This run uses the IHP SG13G2 PDK with a modified .lib file. The gates' delay, capacitance and power values were changed, so the results differ from those of the original IHP SG13G2. The other PDK files (.lef, .gds, wire RC) are unchanged.

--- config.mk ---
export PLATFORM = ihp-sg13g2
export DESIGN_NAME = line_burst_adapter
export DESIGN_NICKNAME = d
export VERILOG_FILES = /design/src/rtl/line_burst_adapter.sv
export SDC_FILE = /design/constraint.sdc
export NUM_CORES = 1
export LEC_CHECK = 0
export BUFFER_PORTS_ARGS = -buffer_cell sg13g2_buf_2
export CAP_MARGIN = 5
export CORE_MARGIN = 30
export CORE_UTILIZATION = 40
export DETAILED_ROUTE_END_ITERATION = 12
export GPL_TIMING_DRIVEN = 0
export LIB_FILES = /design/modified/sg13g2_stdcell_typ_1p20V_25C.lib
export PLACE_DENSITY = 0.74
export SKIP_CTS_REPAIR_TIMING = 1
export SYNTH_ARGS = -nofsm -noshare
export SYNTH_HDL_FRONTEND = slang
export SYNTH_SLANG_ARGS = --single-unit
--- constraint.sdc ---
create_clock -name clk -period 3.67 [get_ports clk]
set_input_delay 0.734 -clock clk [delete_from_list [all_inputs] [get_ports clk]]
set_output_delay 0.734 -clock clk [all_outputs]
set_load 0.005 [all_outputs]
--- src/rtl/line_burst_adapter.sv ---
// Line-to-burst adapter: serves one 256-bit cache line request at a time as a
// fixed 4-beat burst on the 64-bit physical memory bus.
module line_burst_adapter #(
    parameter int unsigned LINE_W  = 256,
    parameter int unsigned BURST_W = 64,
    parameter int unsigned ADDR_W  = 32
) (
    input  logic               clk,
    input  logic               rst_n,
    input  logic [ADDR_W-1:0]  pmem_address,
    input  logic               pmem_read,
    input  logic               pmem_write,
    input  logic [LINE_W-1:0]  pmem_wdata,
    output logic [LINE_W-1:0]  pmem_rdata,
    output logic               pmem_resp,
    output logic [ADDR_W-1:0]  burst_address,
    output logic               burst_read,
    output logic               burst_write,
    output logic [BURST_W-1:0] burst_wdata,
    input  logic [BURST_W-1:0] burst_rdata,
    input  logic               burst_resp
);

    localparam int unsigned BEATS    = LINE_W / BURST_W;
    localparam int unsigned OFFSET_W = $clog2(LINE_W / 8);
    localparam int unsigned CNT_W    = $clog2(BEATS);

    typedef enum logic [1:0] {
        IDLE,
        RD_BURST,
        WR_BURST,
        DONE
    } state_e;

    state_e             state_q;
    logic [CNT_W-1:0]   count_q;
    logic [CNT_W-1:0]   count_d;
    logic               last_beat;
    logic [ADDR_W-1:0]  addr_q;
    logic [LINE_W-1:0]  wline_q;
    logic [LINE_W-1:0]  rdata_q;
    logic               resp_q;
    logic               bread_q;
    logic               bwrite_q;
    logic [BURST_W-1:0] bwdata_q;

    // Byte offset within the line is irrelevant: bursts are always line aligned.
    logic addr_offset_unused;
    assign addr_offset_unused = ^pmem_address[OFFSET_W-1:0];

    // Beat counter increment and final-beat detect.
    always_comb begin
        count_d   = count_q + CNT_W'(1);
        last_beat = (count_q == CNT_W'(BEATS - 1));
    end

    // Request acceptance, beat sequencing and all registered outputs.
    always_ff @(posedge clk or negedge rst_n) begin
        if (!rst_n) begin
            state_q  <= IDLE;
            count_q  <= '0;
            addr_q   <= '0;
            wline_q  <= '0;
            rdata_q  <= '0;
            resp_q   <= 1'b0;
            bread_q  <= 1'b0;
            bwrite_q <= 1'b0;
            bwdata_q <= '0;
        end else begin
            resp_q <= 1'b0;
            case (state_q)
                IDLE: begin
                    // Read wins when both are raised; the write is dropped.
                    if (pmem_read) begin
                        state_q <= RD_BURST;
                        addr_q  <= {pmem_address[ADDR_W-1:OFFSET_W], OFFSET_W'(0)};
                        count_q <= '0;
                    end else if (pmem_write) begin
                        state_q <= WR_BURST;
                        addr_q  <= {pmem_address[ADDR_W-1:OFFSET_W], OFFSET_W'(0)};
                        wline_q <= pmem_wdata;
                        count_q <= '0;
                    end
                end
                RD_BURST: begin
                    if (!bread_q) begin
                        bread_q <= 1'b1;
                    end else if (burst_resp) begin
                        for (int k = 0; k < int'(BEATS); k++) begin
                            if (count_q == CNT_W'(k)) begin
                                rdata_q[k*BURST_W +: BURST_W] <= burst_rdata;
                            end
                        end
                        count_q <= count_d;
                        if (last_beat) begin
                            bread_q <= 1'b0;
                            resp_q  <= 1'b1;
                            state_q <= DONE;
                        end
                    end
                end
                WR_BURST: begin
                    if (!bwrite_q) begin
                        bwrite_q <= 1'b1;
                        bwdata_q <= wline_q[BURST_W-1:0];
                    end else if (burst_resp) begin
                        for (int k = 0; k < int'(BEATS) - 1; k++) begin
                            if (count_q == CNT_W'(k)) begin
                                bwdata_q <= wline_q[(k+1)*BURST_W +: BURST_W];
                            end
                        end
                        count_q <= count_d;
                        if (last_beat) begin
                            bwrite_q <= 1'b0;
                            bwdata_q <= '0;
                            resp_q   <= 1'b1;
                            state_q  <= DONE;
                        end
                    end
                end
                DONE: begin
                    state_q <= IDLE;
                end
                default: begin
                    state_q <= IDLE;
                end
            endcase
        end
    end

    assign pmem_rdata    = rdata_q;
    assign pmem_resp     = resp_q;
    assign burst_address = addr_q;
    assign burst_read    = bread_q;
    assign burst_write   = bwrite_q;
    assign burst_wdata   = bwdata_q;

endmodule
--- ihp-sg13g2_excerpts/config.mk ---
# Excerpt of ihp-sg13g2/config.mk
# The design's config.mk overrides what is set with ?=.
export DONT_USE_CELLS += \
sg13g2_lgcp_1 \
sg13g2_sighold \
sg13g2_slgcp_1 \
sg13g2_dfrbp_2
export CORE_MARGIN ?= 17.5
export PLACE_DENSITY ?= 0.65
export MIN_ROUTING_LAYER    ?= Metal2
export MAX_ROUTING_LAYER    ?= Metal5
--- ihp-sg13g2_excerpts/tech.lef ---
# Excerpt of ihp-sg13g2/lef/sg13g2_tech.lef
LAYER Metal1
  TYPE ROUTING ;
  DIRECTION HORIZONTAL ;
  PITCH 0.42 ;
  WIDTH 0.16 ;
END Metal1
LAYER Metal2
  TYPE ROUTING ;
  DIRECTION VERTICAL ;
  PITCH 0.48 ;
  WIDTH 0.20 ;
END Metal2
LAYER Metal3
  TYPE ROUTING ;
  DIRECTION HORIZONTAL ;
  PITCH 0.42 ;
  WIDTH 0.20 ;
END Metal3
LAYER Metal4
  TYPE ROUTING ;
  DIRECTION VERTICAL ;
  PITCH 0.48 ;
  WIDTH 0.20 ;
END Metal4
LAYER Metal5
  TYPE ROUTING ;
  DIRECTION HORIZONTAL ;
  PITCH 0.42 ;
  WIDTH 0.20 ;
END Metal5
# Excerpt of ihp-sg13g2/lef/sg13g2_stdcell.lef
SITE CoreSite
  CLASS CORE ;
  SIZE 0.48 BY 3.78 ;
END CoreSite
--- ihp-sg13g2_excerpts/setRC.tcl ---
# Excerpt of ihp-sg13g2/setRC.tcl
# Resistance in kohm and capacitance in pF, per um of wire. Final timing uses extracted values instead.
set_layer_rc -layer Metal2 -resistance 2.53519E-03 -capacitance 1.69121E-04
set_layer_rc -layer Metal3 -resistance 1.54329E-03 -capacitance 1.82832E-04
set_layer_rc -layer Metal4 -resistance 6.31424E-04 -capacitance 1.66454E-04
set_layer_rc -layer Metal5 -resistance 6.84051E-04 -capacitance 8.57431E-05
set_wire_rc -signal -resistance 2.07259E-03 -capacitance 1.73072E-04
set_wire_rc -clock -resistance 2.48603E-03 -capacitance 1.44812E-04
--- ihp-sg13g2_excerpts/modified/cells.lib ---
/* modified .lib: these are not the original PDK's values */
/* Excerpt of the modified library that the flow read. Cells: for some kinds of gate, the type with
   the most total area after synthesis of run 1. It also covers part of the worst setup path after
   layout of run 1. Delay tables are given for some arcs of that path, cut to the rows and columns
   near its slews and loads. Where several tables fit an arc's edges, the slowest sets its delay;
   tables that set no delay on this path are left out. The other tables are samples, cut to their
   first index points. Everything else is left out. */
/* /design/modified/sg13g2_stdcell_typ_1p20V_25C.lib (modified) */
library (sg13g2_stdcell_typ_1p20V_25C) {
  delay_model : table_lookup;
  capacitive_load_unit (1,pf);
  leakage_power_unit : "1pW";
  time_unit : "1ns";
  voltage_unit : "1V";
  nom_voltage : 1.2;
  power_lut_template (POWER_7x7ds1) {
    variable_1 : input_transition_time;
    variable_2 : total_output_net_capacitance;
  }
  lu_table_template (TIMING_DELAY_7x7ds1) {
    variable_1 : input_net_transition;
    variable_2 : total_output_net_capacitance;
  }
  power_lut_template (passive_POWER_7x1ds1) {
    variable_1 : input_transition_time;
  }
  cell (sg13g2_a22oi_1) {
    area : 10.8486;
    cell_leakage_power : 83.319;
    pin (Y) {
      direction : "output";
      function : "!((A1*A2)+(B1*B2))";
      timing () {
        related_pin : "A1";
        timing_sense : negative_unate;
        timing_type : combinational;
        cell_rise (TIMING_DELAY_7x7ds1) {
          index_1 ("0.0186, 0.0966, 0.174");
          index_2 ("0.001, 0.0234, 0.039");
          values ( \
            "0.0335267, 0.115041, 0.170959", \
            "0.0508574, 0.135691, 0.19184", \
            "0.0611633, 0.152879, 0.209531" \
          );
        }
      }
    }
    pin (A1) {
      direction : "input";
      capacitance : 0.00360019;
      rise_capacitance : 0.00357346;
      fall_capacitance : 0.00362691;
    }
    pin (A2) {
      direction : "input";
      capacitance : 0.003591;
      rise_capacitance : 0.00365059;
      fall_capacitance : 0.00353142;
    }
    pin (B1) {
      direction : "input";
      capacitance : 0.00352393;
      rise_capacitance : 0.00368306;
      fall_capacitance : 0.00336481;
    }
    pin (B2) {
      direction : "input";
      capacitance : 0.00349785;
      rise_capacitance : 0.0035714;
      fall_capacitance : 0.00342432;
    }
  }
  cell (sg13g2_and2_1) {
    area : 9.072;
    cell_leakage_power : 111.464;
    pin (X) {
      direction : "output";
      function : "(A*B)";
      timing () {
        related_pin : "A";
        timing_sense : positive_unate;
        timing_type : combinational;
        cell_rise (TIMING_DELAY_7x7ds1) {
          index_1 ("0.0186, 0.0966, 0.174");
          index_2 ("0.001, 0.0234, 0.039");
          values ( \
            "0.0576788, 0.117521, 0.155543", \
            "0.0856839, 0.146373, 0.184329", \
            "0.104062, 0.16547, 0.203622" \
          );
        }
      }
    }
    pin (A) {
      direction : "input";
      capacitance : 0.00315277;
      rise_capacitance : 0.00315502;
      fall_capacitance : 0.00315052;
    }
    pin (B) {
      direction : "input";
      capacitance : 0.00314479;
      rise_capacitance : 0.00321098;
      fall_capacitance : 0.0030786;
    }
  }
  cell (sg13g2_buf_1) {
    area : 7.2576;
    pin (X) {
      direction : "output";
      function : "A";
      timing () {
        related_pin : "A";
        timing_sense : positive_unate;
        timing_type : combinational;
        cell_rise (TIMING_DELAY_7x7ds1) {
          index_1 ("0.0186, 0.0966");
          index_2 ("0.001, 0.0234, 0.039, 0.0648, 0.108, 0.18");
          values ( \
            "0.054671, 0.126847, 0.17478, 0.253901, 0.386066, 0.60634", \
            "0.0912717, 0.164151, 0.212163, 0.291159, 0.423526, 0.643694" \
          );
        }
      }
    }
    pin (A) {
      direction : "input";
      capacitance : 0.00255763;
      rise_capacitance : 0.00259078;
      fall_capacitance : 0.00252448;
    }
  }
  cell (sg13g2_buf_16) {
    area : 45.36;
    cell_leakage_power : 914.357;
    pin (X) {
      direction : "output";
      function : "A";
      timing () {
        related_pin : "A";
        timing_sense : positive_unate;
        timing_type : combinational;
        cell_rise (TIMING_DELAY_7x7ds1) {
          index_1 ("0.6408, 1.263");
          index_2 ("0.001, 0.3744");
          values ( \
            "0.222563, 0.323403", \
            "0.294628, 0.412986" \
          );
        }
      }
    }
    pin (A) {
      direction : "input";
      capacitance : 0.0192664;
      rise_capacitance : 0.0195895;
      fall_capacitance : 0.0189433;
    }
  }
  cell (sg13g2_buf_8) {
    area : 23.5872;
    pin (X) {
      direction : "output";
      function : "A";
      timing () {
        related_pin : "A";
        timing_sense : positive_unate;
        timing_type : combinational;
        cell_rise (TIMING_DELAY_7x7ds1) {
          index_1 ("0.174, 0.3294");
          index_2 ("0.001, 0.1872");
          values ( \
            "0.130104, 0.213682", \
            "0.169228, 0.257716" \
          );
        }
      }
    }
    pin (A) {
      direction : "input";
      capacitance : 0.00967933;
      rise_capacitance : 0.009841;
      fall_capacitance : 0.00951767;
    }
  }
  cell (sg13g2_dfrbpq_1) {
    area : 48.9888;
    cell_leakage_power : 306.31;
    pin (Q) {
      direction : "output";
      function : "IQ";
      timing () {
        related_pin : "CLK";
        timing_sense : non_unate;
        timing_type : rising_edge;
        cell_rise (TIMING_DELAY_7x7ds1) {
          index_1 ("0.0186, 0.0966");
          index_2 ("0.001, 0.0234");
          values ( \
            "0.0937872, 0.132934", \
            "0.11633, 0.155821" \
          );
        }
      }
    }
    pin (CLK) {
      direction : "input";
      capacitance : 0.00299125;
      rise_capacitance : 0.0032069;
      fall_capacitance : 0.00273967;
      internal_power () {
        rise_power (passive_POWER_7x1ds1) {
          index_1 ("0.0186, 0.0966, 0.174");
          values ( \
            "0.0079537, 0.00767556, 0.00769457" \
          );
        }
      }
    }
    pin (D) {
      direction : "input";
      capacitance : 0.00153319;
      rise_capacitance : 0.00152229;
      fall_capacitance : 0.0015441;
    }
    pin (RESET_B) {
      direction : "input";
      capacitance : 0.00549359;
      rise_capacitance : 0.00550432;
      fall_capacitance : 0.00548465;
    }
    ff (IQ,IQN) {
      clear : "RESET_B'";
      clocked_on : "CLK";
      next_state : "D";
    }
  }
  cell (sg13g2_inv_1) {
    area : 5.4432;
    cell_leakage_power : 25.2013;
    pin (Y) {
      direction : "output";
      function : "!(A)";
      timing () {
        related_pin : "A";
        timing_sense : negative_unate;
        timing_type : combinational;
        cell_rise (TIMING_DELAY_7x7ds1) {
          index_1 ("0.0186, 0.0966");
          index_2 ("0.001, 0.0234");
          values ( \
            "0.0172743, 0.0713134", \
            "0.0334601, 0.106998" \
          );
        }
      }
    }
    pin (A) {
      direction : "input";
      capacitance : 0.00309685;
      rise_capacitance : 0.00315274;
      fall_capacitance : 0.00304097;
    }
  }
  cell (sg13g2_mux2_1) {
    area : 18.144;
    cell_leakage_power : 110.853;
    pin (X) {
      direction : "output";
      function : "(!S*A0)+(S*A1)";
      timing () {
        related_pin : "S";
        timing_sense : negative_unate;
        timing_type : combinational;
        when : "(A0 * !A1)";
        cell_fall (TIMING_DELAY_7x7ds1) {
          index_1 ("0.174, 0.3294, 0.6408");
          index_2 ("0.001, 0.0234");
          values ( \
            "0.175872, 0.235829", \
            "0.203642, 0.263684", \
            "0.244259, 0.304324" \
          );
        }
      }
      internal_power () {
        related_pin : "S";
        rise_power (POWER_7x7ds1) {
          index_1 ("0.0186, 0.0966");
          index_2 ("0.001, 0.0234, 0.039");
          values ( \
            "0.00943984, 0.00983566, 0.00986426", \
            "0.00934485, 0.0097206, 0.00978134" \
          );
        }
      }
    }
    pin (A0) {
      direction : "input";
      capacitance : 0.00347569;
      rise_capacitance : 0.00352876;
      fall_capacitance : 0.0034226;
    }
    pin (A1) {
      direction : "input";
      capacitance : 0.00360576;
      rise_capacitance : 0.00365862;
      fall_capacitance : 0.0035529;
    }
    pin (S) {
      direction : "input";
      capacitance : 0.00631289;
      rise_capacitance : 0.00637074;
      fall_capacitance : 0.00625504;
    }
  }
  cell (sg13g2_nand2_1) {
    area : 7.2576;
    cell_leakage_power : 49.5598;
    pin (Y) {
      direction : "output";
      function : "!(A*B)";
    }
    pin (A) {
      direction : "input";
      capacitance : 0.00372285;
      rise_capacitance : 0.00377666;
      fall_capacitance : 0.00366904;
    }
    pin (B) {
      direction : "input";
      capacitance : 0.00384177;
      rise_capacitance : 0.00399388;
      fall_capacitance : 0.00368966;
    }
  }
  cell (sg13g2_nand3_1) {
    area : 9.072;
    pin (Y) {
      direction : "output";
      function : "!(A*B*C)";
      timing () {
        related_pin : "B";
        timing_sense : negative_unate;
        timing_type : combinational;
        cell_fall (TIMING_DELAY_7x7ds1) {
          index_1 ("0.0966, 0.174");
          index_2 ("0.0234, 0.039, 0.0648");
          values ( \
            "0.20745, 0.294378, 0.437547", \
            "0.236788, 0.325233, 0.468908" \
          );
        }
      }
    }
    pin (A) {
      direction : "input";
      capacitance : 0.0037149;
      rise_capacitance : 0.0037613;
      fall_capacitance : 0.0036685;
    }
    pin (B) {
      direction : "input";
      capacitance : 0.00388224;
      rise_capacitance : 0.00401823;
      fall_capacitance : 0.00374625;
    }
    pin (C) {
      direction : "input";
      capacitance : 0.00384313;
      rise_capacitance : 0.00399932;
      fall_capacitance : 0.00368694;
    }
  }
  cell (sg13g2_nor2_1) {
    area : 7.2576;
    cell_leakage_power : 36.4863;
    pin (Y) {
      direction : "output";
      function : "!(A+B)";
    }
    pin (A) {
      direction : "input";
      capacitance : 0.00370963;
      rise_capacitance : 0.00367486;
      fall_capacitance : 0.0037444;
    }
    pin (B) {
      direction : "input";
      capacitance : 0.00356125;
      rise_capacitance : 0.00365118;
      fall_capacitance : 0.00347131;
    }
  }
  cell (sg13g2_nor2b_1) {
    area : 9.072;
    pin (Y) {
      direction : "output";
      function : "!(A+!B_N)";
      timing () {
        related_pin : "A";
        timing_sense : negative_unate;
        timing_type : combinational;
        cell_rise (TIMING_DELAY_7x7ds1) {
          index_1 ("0.0966, 0.174, 0.3294, 0.6408");
          index_2 ("0.001, 0.0234");
          values ( \
            "0.0530112, 0.185058", \
            "0.0642608, 0.21549", \
            "0.0796047, 0.268441", \
            "0.100279, 0.348424" \
          );
        }
      }
    }
    pin (A) {
      direction : "input";
      capacitance : 0.00356665;
      rise_capacitance : 0.0036568;
      fall_capacitance : 0.00347649;
    }
    pin (B_N) {
      direction : "input";
      capacitance : 0.00276443;
      rise_capacitance : 0.00280128;
      fall_capacitance : 0.0027276;
    }
  }
  cell (sg13g2_o21ai_1) {
    area : 9.072;
    cell_leakage_power : 60.7872;
    pin (Y) {
      direction : "output";
      function : "!((A1+A2)*B1)";
      timing () {
        related_pin : "A1";
        timing_sense : negative_unate;
        timing_type : combinational;
        cell_rise (TIMING_DELAY_7x7ds1) {
          index_1 ("0.0186, 0.0966");
          index_2 ("0.001, 0.0234");
          values ( \
            "0.0461206, 0.154303", \
            "0.0657903, 0.176662" \
          );
        }
      }
      internal_power () {
        related_pin : "B1";
        rise_power (POWER_7x7ds1) {
          index_1 ("0.0186, 0.0966");
          index_2 ("0.001, 0.0234");
          values ( \
            "0.00144996, 0.00188966", \
            "0.00131865, 0.00168758" \
          );
        }
      }
    }
    pin (A1) {
      direction : "input";
      capacitance : 0.00330412;
      rise_capacitance : 0.0033949;
      fall_capacitance : 0.00321334;
    }
    pin (A2) {
      direction : "input";
      capacitance : 0.00327379;
      rise_capacitance : 0.00345699;
      fall_capacitance : 0.00309059;
    }
    pin (B1) {
      direction : "input";
      capacitance : 0.00314544;
      rise_capacitance : 0.00323363;
      fall_capacitance : 0.00305725;
    }
  }
  cell (sg13g2_tielo) {
    area : 7.2576;
    cell_leakage_power : 47.4354;
    pin (L_LO) {
      direction : "output";
      function : "0";
    }
  }
  cell (sg13g2_xor2_1) {
    area : 14.5152;
    cell_leakage_power : 110.89;
    pin (X) {
      direction : "output";
      function : "(A^B)";
      timing () {
        related_pin : "A";
        timing_sense : non_unate;
        timing_type : combinational;
        cell_rise (TIMING_DELAY_7x7ds1) {
          index_1 ("0.0186, 0.0966, 0.174");
          index_2 ("0.001, 0.0234, 0.039");
          values ( \
            "0.0640116, 0.207827, 0.306326", \
            "0.0952002, 0.243906, 0.342725", \
            "0.114287, 0.274277, 0.373923" \
          );
        }
      }
    }
    pin (A) {
      direction : "input";
      capacitance : 0.00563036;
      rise_capacitance : 0.00569738;
      fall_capacitance : 0.00556334;
    }
    pin (B) {
      direction : "input";
      capacitance : 0.0050329;
      rise_capacitance : 0.00511243;
      fall_capacitance : 0.00495336;
    }
  }
}
Results with the modified .lib:
# Word-level counts from Yosys, hierarchy flattened

Index checks and enable logic that the tools add are counted.

Add/subtract/negate cells: 1
Equality and inequality tests: 11
Multiplexer cells: 30
Bitwise logic cells: 1
Reduce and logical (&&, ||, !) cells: 13

Operators with widths:

| kind                  | number |
|---|---|
| $mux W64              | 6 |
| $mux W32              | 2 |
| $mux W2               | 11 |
| $reduce_and A4 Y1     | 5 |
| $reduce_and A3 Y1     | 3 |
| $eq A2 B2 Y1 const B  | 4 |
| $mux W1               | 8 |
| $pmux W2 S4           | 1 |
| $ne A2 B2 Y1 const B  | 3 |
| $pmux W2 S3           | 1 |
| $ne A5 B2 Y1 const B  | 1 |
| $eq A2 B1 Y1 const B  | 2 |
| $logic_not A2 Y1      | 2 |
| $ne A3 B3 Y1 const B  | 1 |
| $reduce_bool A3 Y1    | 1 |
| $add A2 B1 Y2 const B | 1 |
| $pmux W1 S2           | 1 |
| $reduce_and A2 Y1     | 1 |
| $reduce_bool A2 Y1    | 1 |
| $not A1 Y1            | 1 |

Flip-flop bits (word level): 615
Input port bits: 357
Word-level logic and storage cells: 68

# Longest topological paths before layout

Gate-level depths: netlist of run 1.

Depth after elaboration: 7
Gate-level depth with buffers: 9
Gate-level depth less buffers: 5

# Worst setup path before layout of run 1

OpenSTA, ideal clock, no wires.

Kind: input port to flip-flop
Start point: input port burst_resp
End point: register rdata_q[217], in the netlist pmem_rdata[217]
Setup time: 0.072 ns
Arrival: 1.583 ns
Data required time: 3.598 ns
Setup slack: 2.014 ns
Cell stages on the path: 7
Cell sequence: buf_1 -> nand3_1 -> nor3_2 -> buf_8 -> buf_16 -> buf_16 -> mux2_1

Word-level cells in the longest chain between the ends: 1

Ends and longest elaborated chain:

| what                               | line | source |
|---|---|---|
| from (decl)                        | 21   | `input logic burst_resp` |
| $reduce_and A4 Y1 (no source line) | -    |  |
| to (signal, indexed assignment)    | 91   | `rdata_q[k*BURST_W +: BURST_W] <= burst_rdata;` |
| to (decl)                          | 41   | `logic [LINE_W-1:0] rdata_q;` |

Every way passes these cells.
A chain may end at the register's enable or synchronous reset.

# Worst setup path after layout of run 1

Start point: input port burst_resp
End point: register rdata_q[121], in the netlist pmem_rdata[121]

The elaborated chain is that of the path after synthesis.

# Cells and area after synthesis of run 1, for the excerpt's cell types

Instances and area:

| cell                         | number | area (um^2) |
|---|---|---|
| dfrbpq_1                     | 610    | 29883.2 |
| mux2_1                       | 603    | 10940.8 |
| o21ai_1                      | 136    | 1233.8 |
| nand2_1                      | 134    | 972.5 |
| buf_16                       | 17     | 771.1 |
| a22oi_1                      | 66     | 716.0 |
| buf_8                        | 13     | 306.6 |
| buf_1                        | 42     | 304.8 |
| nor2_1                       | 9      | 65.3 |
| nor2b_1                      | 6      | 54.4 |
| inv_1                        | 6      | 32.7 |
| nand3_1                      | 2      | 18.1 |
| xor2_1                       | 1      | 14.5 |
| and2_1                       | 1      | 9.1 |
| tielo                        | 1      | 7.3 |
| types not in the excerpt (5) | 55     | 533.4 |
| total                        | 1702   | 45863.7 |

# Worst setup path after layout of run 1, arc by arc

With extracted wires. A load is pins plus wire; the timer also models wire resistance, so a delay can differ from the table's value at that load.

Kind: input port to flip-flop
Arrival at the input port: 0.7340 ns

Arcs:

| cell    | arc    | edge in and out | wire delay to the input (ns) | slew at the input (ns) | fanout | load (pF) | cell delay (ns) |
|---|---|---|---|---|---|---|---|
| buf_1   | A -> X | rise -> rise    | 0.0010                       | 0.0019                 | 5      | 0.0275    | 0.1311 |
| nand3_1 | B -> Y | rise -> fall    | 0.0004                       | 0.1296                 | 4      | 0.0239    | 0.2229 |
| nor2b_1 | A -> Y | fall -> rise    | 0.0002                       | 0.2017                 | 1      | 0.0217    | 0.2126 |
| buf_8   | A -> X | rise -> rise    | 0.0007                       | 0.2010                 | 3      | 0.0325    | 0.1509 |
| buf_1   | A -> X | rise -> rise    | 0.0006                       | 0.0406                 | 8      | 0.1682    | 0.5769 |
| buf_16  | A -> X | rise -> rise    | 0.0025                       | 0.7516                 | 3      | 0.0394    | 0.2459 |
| buf_1   | A -> X | rise -> rise    | 0.0006                       | 0.0586                 | 8      | 0.0896    | 0.3465 |
| mux2_1  | S -> X | rise -> fall    | 0.0023                       | 0.4042                 | 1      | 0.0051    | 0.2245 |

Arrival: 2.8536 ns
Data required time: 3.9822 ns
Setup slack: 1.1286 ns

Results with the modified .lib:
==> flow_metrics.env, run 1 <==
export IMPL_status="complete, but fails checks"
export IMPL_violations="max-fanout violations"
export IMPL_grt_pass1_wl_mm=180
export IMPL_antenna_found_initial=1
export IMPL_nets=3075
export IMPL_fin_util=0.512
export IMPL_ys_warn_count=1
export IMPL_vias_per_cell=6.39
export IMPL_setup_tns_final_ns=0
export IMPL_start_kind="input pin"
export IMPL_busiest_layer="Metal2"
export IMPL_grt_max_degree=17
export IMPL_synthSimpleGateAreaFrac=0.0254
export IMPL_die_area_um2=159000
export IMPL_clock_skew_ns=0.0125
export IMPL_die_y_um=399
export IMPL_drc_errors=0
export IMPL_leakagePower_uw=3.09
export IMPL_power_density_nw_per_um2=386
export IMPL_syn_area_um2=45900
export IMPL_drtAntennaViolNets=0
export IMPL_finalWirelength_mm=132
export IMPL_core_area_um2=114000
export IMPL_most_common_layout_cells="buf_2 (748), dfrbpq_1 (610), mux2_1 (603)"
export IMPL_die_width_um=399
export IMPL_root_buffer="buf_16"
export IMPL_p_total_uw=22500
export IMPL_synthMuxAreaShare=0.239
export IMPL_htree_levels=4
export IMPL_period_minus_slack_ns=2.54
export IMPL_vdd_drop_max_v=0.00648
export IMPL_max_cap_violations=0
export IMPL_ys_types=20
export IMPL_hold_violations=0
export IMPL_port_buffers=700
export IMPL_final_setup_viol_count=0
export IMPL_synth_area_leaders="dfrbpq_1 (65%), mux2_1 (24%), o21ai_1 (2.7%)"
export IMPL_setup_ws_ns=1.13
export IMPL_drt_first_iter_violations=932
export IMPL_grt_ovfl_total=0
export IMPL_clock_latency_ns=0.39
export IMPL_arrival_ns=2.85
export IMPL_rsz0062_at_grt="false"
export IMPL_hp_class="reg2reg"
export IMPL_slew_viol_final=0
export IMPL_maxSlewHeadroom=0.700
export IMPL_metal4_usage=0.000315
export IMPL_final_common_cell="buf_2"
export IMPL_synth_cells=1702
export IMPL_cp_end_kind="flop"
export IMPL_clk_pin_slew_worst_paths_ns=0.03
export IMPL_synth_comb_area_leader="multiplexers"
export IMPL_drv_fanout=1
export IMPL_clock_sinks=610
export IMPL_row_count=89
export IMPL_yosysTopAreaCell="dfrbpq_1"
export IMPL_synth_avg_cell_area_um2=26.9
export IMPL_drive_above_1_share=0.324
export IMPL_post_place_ws_ns=0.702
export IMPL_clock_fmax_mhz=393
export IMPL_synth_top_area_frac=0.652
export IMPL_gp_congestion=0.651
export IMPL_dp_cells=2622
export IMPL_period_share=0.692
export IMPL_grt_pass1_vias=19000
export IMPL_grtUsagemetal2=0.232
export IMPL_taps=0
export IMPL_track_usage=0.104
export IMPL_synth_xor_area_share=0.000316
export IMPL_n_antenna_cell=0
export IMPL_synth_seq_area_share=0.652
export IMPL_crit_type="in2reg"
export IMPL_instances_no_fill=2720
export IMPL_clockBufferDepth=3
export IMPL_cts_tree="built"
export IMPL_synth_compound_area_frac=0.0427
export IMPL_grt_use_metal3=0.189
export IMPL_required_ns=3.98
export IMPL_cts_buffers=94
export IMPL_dp_hpwl_mm=109
export IMPL_ys_seq_elements=610
export IMPL_io_pins=712
export IMPL_post_drt_wl_per_cell_um=48.4
export IMPL_worst_pin_slew_ns=0.752
export IMPL_cp_max_fo=8
export IMPL_syn_to_final_growth_pct=27.0
export IMPL_vias=17400
export IMPL_drtPass1Iterations=5
export IMPL_start_util=0.403
## final timing paths
path	cells past startpoint	endpoint	slack, ns	startpoint
setup / recovery	8	pmem_rdata[121]$_DFFE_PN0P_	1.13	burst_resp
min in group asynchronous	3	wline_q[8]$_DFFE_PN0P_	0.96	rst_n
hold / removal	2	burst_wdata[7]$_DFFE_PN0P_	0.18	burst_wdata[7]$_DFFE_PN0P_
setup reg to reg	9	pmem_rdata[121]$_DFFE_PN0P_	1.29	state_q[0]$_DFFE_PN0P_
hold reg to reg	2	burst_wdata[7]$_DFFE_PN0P_	0.18	burst_wdata[7]$_DFFE_PN0P_
max in group asynchronous	7	pmem_rdata[206]$_DFFE_PN0P_	1.63	rst_n
## layer usage
layer	part of all wire	wire length (µm)	vias to the layer above
Metal5	0.00073	96	-
Metal4	0.013	1760	14
Metal3	0.50	65600	326
Metal2	0.49	64200	8451
Metal1	-	-	8599
## kinds of logic after synthesis
| group | after synthesis |
|---|---|
| simple gates | 155 |
| xor+xnor | 1 |
| buf+inv | 129 |
| flops | 610 |
| mux | 603 |
| other cells | 1 |
| compound gates | 203 |
## cell type report
type	instances	area (µm²)
flip-flops and latches	610	29900
clock buffers	98	4450
multi-input cells	962	14100
plain buffers	123	1860
tie cells	5	36.3
inverters	6	32.7
repair buffers	916	7920
fillers	5828	55400
## state kept, by name (all words and copies together) (netlist names)
| name | cells |
|---|---|
| burst_address | 27 |
| burst_write | 1 |
| burst_read | 1 |
| pmem_resp | 1 |
| wline_q | 256 |
| count_q | 2 |
| burst_wdata | 64 |
| state_q | 2 |
| pmem_rdata | 256 |
## cells in the mapped netlist
library cell	number
dfrbpq_1	610
mux2_1	603
o21ai_1	136
nand2_1	134
a22oi_1	66
buf_2	48
buf_1	42
buf_16	17
buf_8	13
nor2_1	9
inv_1	6
nor2b_1	6
buf_4	3
nand3_1	2
nor3_2	2
a21oi_1	1
and2_1	1
nor2b_2	1
tielo	1
xor2_1	1
## where the power goes
| part | switching (µW) | internal (µW) | total, µW |
|---|---|---|---|
| clock network | 2140 | 2630 | 4780 |
| logic | 3290 | 3510 | 6800 |
| registers | 1300 | 9620 | 10900 |
## metrics by stage
step	hold WS, ns	area [µm²]
after floorplan	0.172	45900
after global placement	0.174	52200
after detailed placement	0.178	53800
after CTS	0.174	58300
after global routing	0.179	58300
final	0.181	58300
## critical path, stage by stage
cell     delay [ns]
buf_1          0.13
nand3_1        0.22
nor2b_1        0.21
buf_8          0.15
buf_1          0.58
buf_16         0.25
buf_1          0.35
mux2_1         0.22
Note: power is estimated with default switching activity, not from simulation.
==> inputs of run 2 (changes only) <==
--- a/config.mk
+++ b/config.mk
@@ -12,7 +12,7 @@
 export DETAILED_ROUTE_END_ITERATION = 12
 export GPL_TIMING_DRIVEN = 0
 export LIB_FILES = /design/modified/sg13g2_stdcell_typ_1p20V_25C.lib
-export PLACE_DENSITY = 0.74
+export PLACE_DENSITY = 0.77
 export SKIP_CTS_REPAIR_TIMING = 1
 export SYNTH_ARGS = -nofsm -noshare
 export SYNTH_HDL_FRONTEND = slang
==> constraint.sdc (replaced) <==
create_clock -name clk -period 2.3 [get_ports clk]
set_input_delay 0.46 -clock clk [delete_from_list [all_inputs] [get_ports clk]]
set_output_delay 0.46 -clock clk [all_outputs]
set_load 0.005 [all_outputs]
Results with the modified .lib:
==> flow_metrics.env, run 2 (synthesis gave the netlist of run 1 again) <==
export IMPL_dp_hpwl_mm=111
export IMPL_die_area_um2=159000
export IMPL_fill_cells=5809
export IMPL_drt_first_iter_violations=877
export IMPL_leakagePower_uw=3.10
export IMPL_hp_class="reg2reg"
export IMPL_hold_path_end="burst_wdata[6]$_DFFE_PN0P_"
export IMPL_nets=3074
export IMPL_core_area_um2=114000
export IMPL_clock_skew_ns=0.0107
export IMPL_instances_no_fill=2719
export IMPL_n_antenna_cell=0
export IMPL_port_buffers=700
export IMPL_finalWirelength_mm=135
export IMPL_arrival_ns=2.42
export IMPL_clk_pin_slew_worst_paths_ns=0.03
export IMPL_die_width_um=399
export IMPL_io_pins=712
export IMPL_wl_metal4_mm=1.76
export IMPL_max_cap_violations=0
export IMPL_most_common_layout_cells="buf_2 (751), dfrbpq_1 (610), mux2_1 (603)"
export IMPL_taps=0
export IMPL_worst_pin_slew_ns=0.485
export IMPL_clock_fmax_mhz=474
export IMPL_slew_viol_final=0
export IMPL_rsz0062_at_grt="false"
export IMPL_rrSetupSlack_ns=0.19
export IMPL_fin_hold_ws_ns=0.180
export IMPL_period_minus_slack_ns=2.11
export IMPL_drtAntennaViolNets=0
export IMPL_wl_metal2_mm=67.6
export IMPL_grt_pass1_vias=19000
export IMPL_maxSlewHeadroom=0.807
export IMPL_grt_pass1_wl_mm=183
export IMPL_seqCellArea_um2=29900
export IMPL_setup_tns_final_ns=0
export IMPL_syn_to_final_growth_pct=27.0
export IMPL_crit_type="reg2reg"
export IMPL_fin_util=0.512
export IMPL_gp_congestion=0.659
export IMPL_regToRegEndpoint="pmem_rdata[51]$_DFFE_PN0P_"
export IMPL_cts_tree="built"
export IMPL_setup_ws_ns=0.192
export IMPL_ff2ff_path_depth=9
export IMPL_vdd_drop_max_v=0.0106
export IMPL_status="complete, but fails checks"
export IMPL_drc_errors=0
export IMPL_final_common_cell="buf_2"
export IMPL_cts_buffers=94
export IMPL_grt_max_degree=17
export IMPL_multi_input_area_um2=14100
export IMPL_r2r_start="state_q[0]$_DFFE_PN0P_"
export IMPL_clockBufferDepth=3
export IMPL_final_setup_viol_count=0
export IMPL_holdCritStartpoint="burst_wdata[6]$_DFFE_PN0P_"
export IMPL_power_density_nw_per_um2=619
export IMPL_start_util=0.403
export IMPL_min_path_cells=2
export IMPL_drive_above_1_share=0.325
export IMPL_start_kind="flop"
export IMPL_antenna_found_initial=1
export IMPL_post_drt_wl_per_cell_um=49.5
export IMPL_track_usage=0.107
export IMPL_clock_latency_ns=0.40
export IMPL_row_count=89
export IMPL_drv_fanout=1
export IMPL_period_share=0.917
export IMPL_die_y_um=399
export IMPL_cp_end_kind="flop"
export IMPL_required_ns=2.62
export IMPL_clock_sinks=610
export IMPL_root_buffer="buf_16"
export IMPL_drtPass1Iterations=4
export IMPL_hold_violations=0
export IMPL_vias=17600
export IMPL_vias_per_cell=6.48
export IMPL_cp_max_fo=8
export IMPL_grt_ovfl_total=0
export IMPL_violations="max-fanout violations"
export IMPL_post_place_ws_ns=-0.419
export IMPL_htree_levels=4
export IMPL_route_metal3_wl_mm=65.2
export IMPL_dp_cells=2621
-- run 2: changes by cell type in the layout (fill, tap and decap cells not counted), sizes merged --
cell / previous run / this run
buf: 1137 / 1136
-- run 2: cell type report --
cell class	instances	area share
Buffer	123	0.0320
Clock buffer	98	0.0763
Inverter	6	0.000561
Sequential cell	610	0.513
Timing Repair Buffer	915	0.136
Multi-Input combinational cell	962	0.242
Tie cell	5	0.000623
-- run 2: metal layers --
layer,track usage,part of all wire
Metal4,0.00187,0.013
Metal3,0.185,0.48
Metal2,0.245,0.50
Metal5,0,0.00068
-- run 2: through the flow --
step | total power (µW) | area, µm²
2_1_floorplan | 23100 | 45900
3_3_place_gp | 27900 | 52200
3_5_place_dp | 28300 | 53800
4_1_cts | 36100 | 58300
5_1_grt | 37600 | 58300
6_report | 36000 | 58300
-- run 2: worst max-delay path by stage --
| stage | start | to | slack [ns] | cells after the start |
|---|---|---|---|---|
| 6_report | state_q[0]$_DFFE_PN0P_ | pmem_rdata[51]$_DFFE_PN0P_ | 0.19 | 9 |
| 5_1_grt | state_q[0]$_DFFE_PN0P_ | pmem_rdata[51]$_DFFE_PN0P_ | 0.09 | 9 |
| 4_1_cts | state_q[0]$_DFFE_PN0P_ | pmem_rdata[77]$_DFFE_PN0P_ | -0.11 | 9 |
| 3_5_place_dp | burst_resp | pmem_rdata[82]$_DFFE_PN0P_ | -0.42 | 8 |
| 3_3_place_gp | rst_n | pmem_rdata[110]$_DFFE_PN0P_ | -6.24 | 1 |
| 2_1_floorplan | burst_resp | pmem_rdata[217]$_DFFE_PN0P_ | 0.92 | 7 |
-- run 2: worst max-delay path, stage by stage, from the launching register on --
cell and delay, ns:
dfrbpq_1 0.12, buf_8 0.09, nor2b_2 0.13, nand3_1 0.21
nor3_2 0.16, buf_8 0.14, buf_1 0.38, buf_8 0.21
buf_1 0.37, mux2_1 0.23
-- run 2: where the power goes --
part	internal, µW	total [µW]	switching [µW]
Combinational	5590	10900	5340
Clock	4200	7650	3440
Sequential	15400	17500	2110
==> inputs of run 3 (changes only) <==
--- a/config.mk
+++ b/config.mk
@@ -5,14 +5,16 @@
 export SDC_FILE = /design/constraint.sdc
 export NUM_CORES = 1
 export LEC_CHECK = 0
-export BUFFER_PORTS_ARGS = -buffer_cell sg13g2_buf_2
 export CAP_MARGIN = 5
+export CORE_ASPECT_RATIO = 0.9
 export CORE_MARGIN = 30
 export CORE_UTILIZATION = 40
 export DETAILED_ROUTE_END_ITERATION = 12
+export DONT_BUFFER_PORTS = 1
 export GPL_TIMING_DRIVEN = 0
 export LIB_FILES = /design/modified/sg13g2_stdcell_typ_1p20V_25C.lib
-export PLACE_DENSITY = 0.77
+export MAX_ROUTING_LAYER = Metal4
+export PLACE_DENSITY = 0.69
 export SKIP_CTS_REPAIR_TIMING = 1
 export SYNTH_ARGS = -nofsm -noshare
 export SYNTH_HDL_FRONTEND = slang
Results with the modified .lib:
==> flow_metrics.env, run 3 (synthesis gave the netlist of run 1 again) <==
export IMPL_crit_type="reg2reg"
export IMPL_clockBufferDepth=3
export IMPL_cpPeakStageDelay_ns=0.42
export IMPL_nets=2267
export IMPL_power_density_nw_per_um2=667
export IMPL_grt_use_metal3=0.164
export IMPL_fill_cells=6043
export IMPL_taps=0
export IMPL_core_area_um2=113000
export IMPL_syn_to_final_growth_pct=11.5
export IMPL_htree_levels=4
export IMPL_clock_latency_ns=0.40
export IMPL_rsz0062_at_grt="false"
export IMPL_metal4_usage=0.00178
export IMPL_final_setup_viol_count=0
export IMPL_period_minus_slack_ns=2.07
export IMPL_max_cap_violations=0
export IMPL_status="complete, but fails checks"
export IMPL_start_util=0.405
export IMPL_drtPass1Iterations=5
export IMPL_p_total_uw=34100
export IMPL_ff2ff_path_depth=9
export IMPL_drive_above_1_share=0.0978
export IMPL_finalWirelength_mm=120
export IMPL_post_place_ws_ns=-0.377
export IMPL_hold_violations=0
export IMPL_die_width_um=417
export IMPL_n_antenna_cell=0
export IMPL_drc_errors=0
export IMPL_grt_max_degree=611
export IMPL_arrival_ns=2.38
export IMPL_multi_input_area_um2=14100
export IMPL_gp_congestion=0.828
export IMPL_busiest_layer="Metal2"
export IMPL_grt_ovfl_total=0
export IMPL_slowest_stage="buf_1"
export IMPL_cp_end_kind="flop"
export IMPL_io_pins=712
export IMPL_setup_ws_ns=0.230
export IMPL_cts_tree="built"
export IMPL_violations="max-fanout violations"
export IMPL_postLayoutCellArea_um2=51200
export IMPL_maxSlewHeadroom=0.459
export IMPL_clk_pin_slew_worst_paths_ns=0.03
export IMPL_track_usage=0.131
export IMPL_antenna_found_initial=0
export IMPL_root_buffer="buf_16"
export IMPL_drv_fanout=3
export IMPL_start_kind="flop"
export IMPL_drt_first_iter_violations=830
export IMPL_clock_fmax_mhz=483
export IMPL_grt_pass1_vias=15500
export IMPL_die_y_um=381
export IMPL_final_common_cell="dfrbpq_1"
export IMPL_post_dp_cell_area_um2=46700
export IMPL_hp_class="in2async"
export IMPL_cp_max_fo=8
export IMPL_period_share=0.900
export IMPL_clock_sinks=610
export IMPL_fin_util=0.452
export IMPL_critical_path_top_delay_family="buffers and inverters"
export IMPL_regToRegEndpoint="pmem_rdata[9]$_DFFE_PN0P_"
export IMPL_vias_per_cell=7.59
export IMPL_port_buffers=0
export IMPL_worstPathCellList="buf_8, nor2b_2, nand3_1, nor3_2, buf_8, buf_1, buf_8, buf_1, mux2_1"
export IMPL_grt_pass1_wl_mm=159
export IMPL_worst_pin_slew_ns=1.36
export IMPL_row_count=84
export IMPL_leakagePower_uw=3.39
export IMPL_cpMostUsedCell="buf_8"
export IMPL_most_common_layout_cells="dfrbpq_1 (610), mux2_1 (603), buf_1 (145)"
export IMPL_post_drt_wl_per_cell_um=63.0
export IMPL_grtUsagemetal2=0.218
export IMPL_cts_buffers=94
export IMPL_path_buf_inv=5
export IMPL_clock_skew_ns=0.0181
export IMPL_vias=14500
export IMPL_dp_hpwl_mm=96.6
export IMPL_required_ns=2.61
export IMPL_r2r_start="state_q[0]$_DFFE_PN0P_"
export IMPL_die_area_um2=159000
export IMPL_drtAntennaViolNets=0
export IMPL_vdd_drop_max_v=0.0109
export IMPL_slew_viol_final=0
export IMPL_rrSetupSlack_ns=0.23
export IMPL_seqCellArea_um2=29900
==> run 3: cell count changes in the layout (fill, tap and decap cells not counted) <==
cell   change
buf_1    -109
buf_2    -700
buf_8      +2
==> run 3: cell type report <==
class | count | area share
Tie cell | 5 | 0.000709
Inverter | 6 | 0.000638
Buffer | 123 | 0.0364
Sequential cell | 610 | 0.584
Clock buffer | 98 | 0.0869
Multi-Input combinational cell | 962 | 0.275
Timing Repair Buffer | 108 | 0.0161
==> run 3: power breakdown <==
group	total (µW)	switching, µW	internal (µW)
Combinational	8080	3540	4540
Sequential	18500	3080	15400
Clock	7580	3380	4200
==> run 3: worst max-delay path by stage <==
stage                     cells past startpoint                           to                   start  slack, ns
final                                         9    pmem_rdata[9]$_DFFE_PN0P_  state_q[0]$_DFFE_PN0P_       0.23
after global routing                          9   pmem_rdata[61]$_DFFE_PN0P_  state_q[0]$_DFFE_PN0P_       0.08
after CTS                                    10  pmem_rdata[249]$_DFFE_PN0P_  state_q[0]$_DFFE_PN0P_      -0.09
after detailed placement                      8  pmem_rdata[139]$_DFFE_PN0P_              burst_resp      -0.38
after global placement                        0  pmem_rdata[210]$_DFFE_PN0P_                   rst_n       0.58
after floorplan                               7  pmem_rdata[217]$_DFFE_PN0P_              burst_resp       0.92
==> run 3: metal layers <==
| layer | wire, µm | share of wire | vias to the layer above |
|---|---|---|---|
| Metal3 | 58600 | 0.49 | 184 |
| Metal1 | - | - | 6960 |
| Metal5 | 0 | 0 | - |
| Metal2 | 60100 | 0.50 | 7364 |
| Metal4 | 1770 | 0.015 | 0 |
==> run 3: through the flow <==
stage          hold WS [ns]  cells  setup TNS [ns]
3_5_place_dp          0.196   1810          -41.68
5_1_grt              0.0474   1912               0
6_report              0.142   1912               0
3_3_place_gp          0.196   1706               0
2_1_floorplan         0.172   1706               0
4_1_cts              0.0685   1908           -2.08
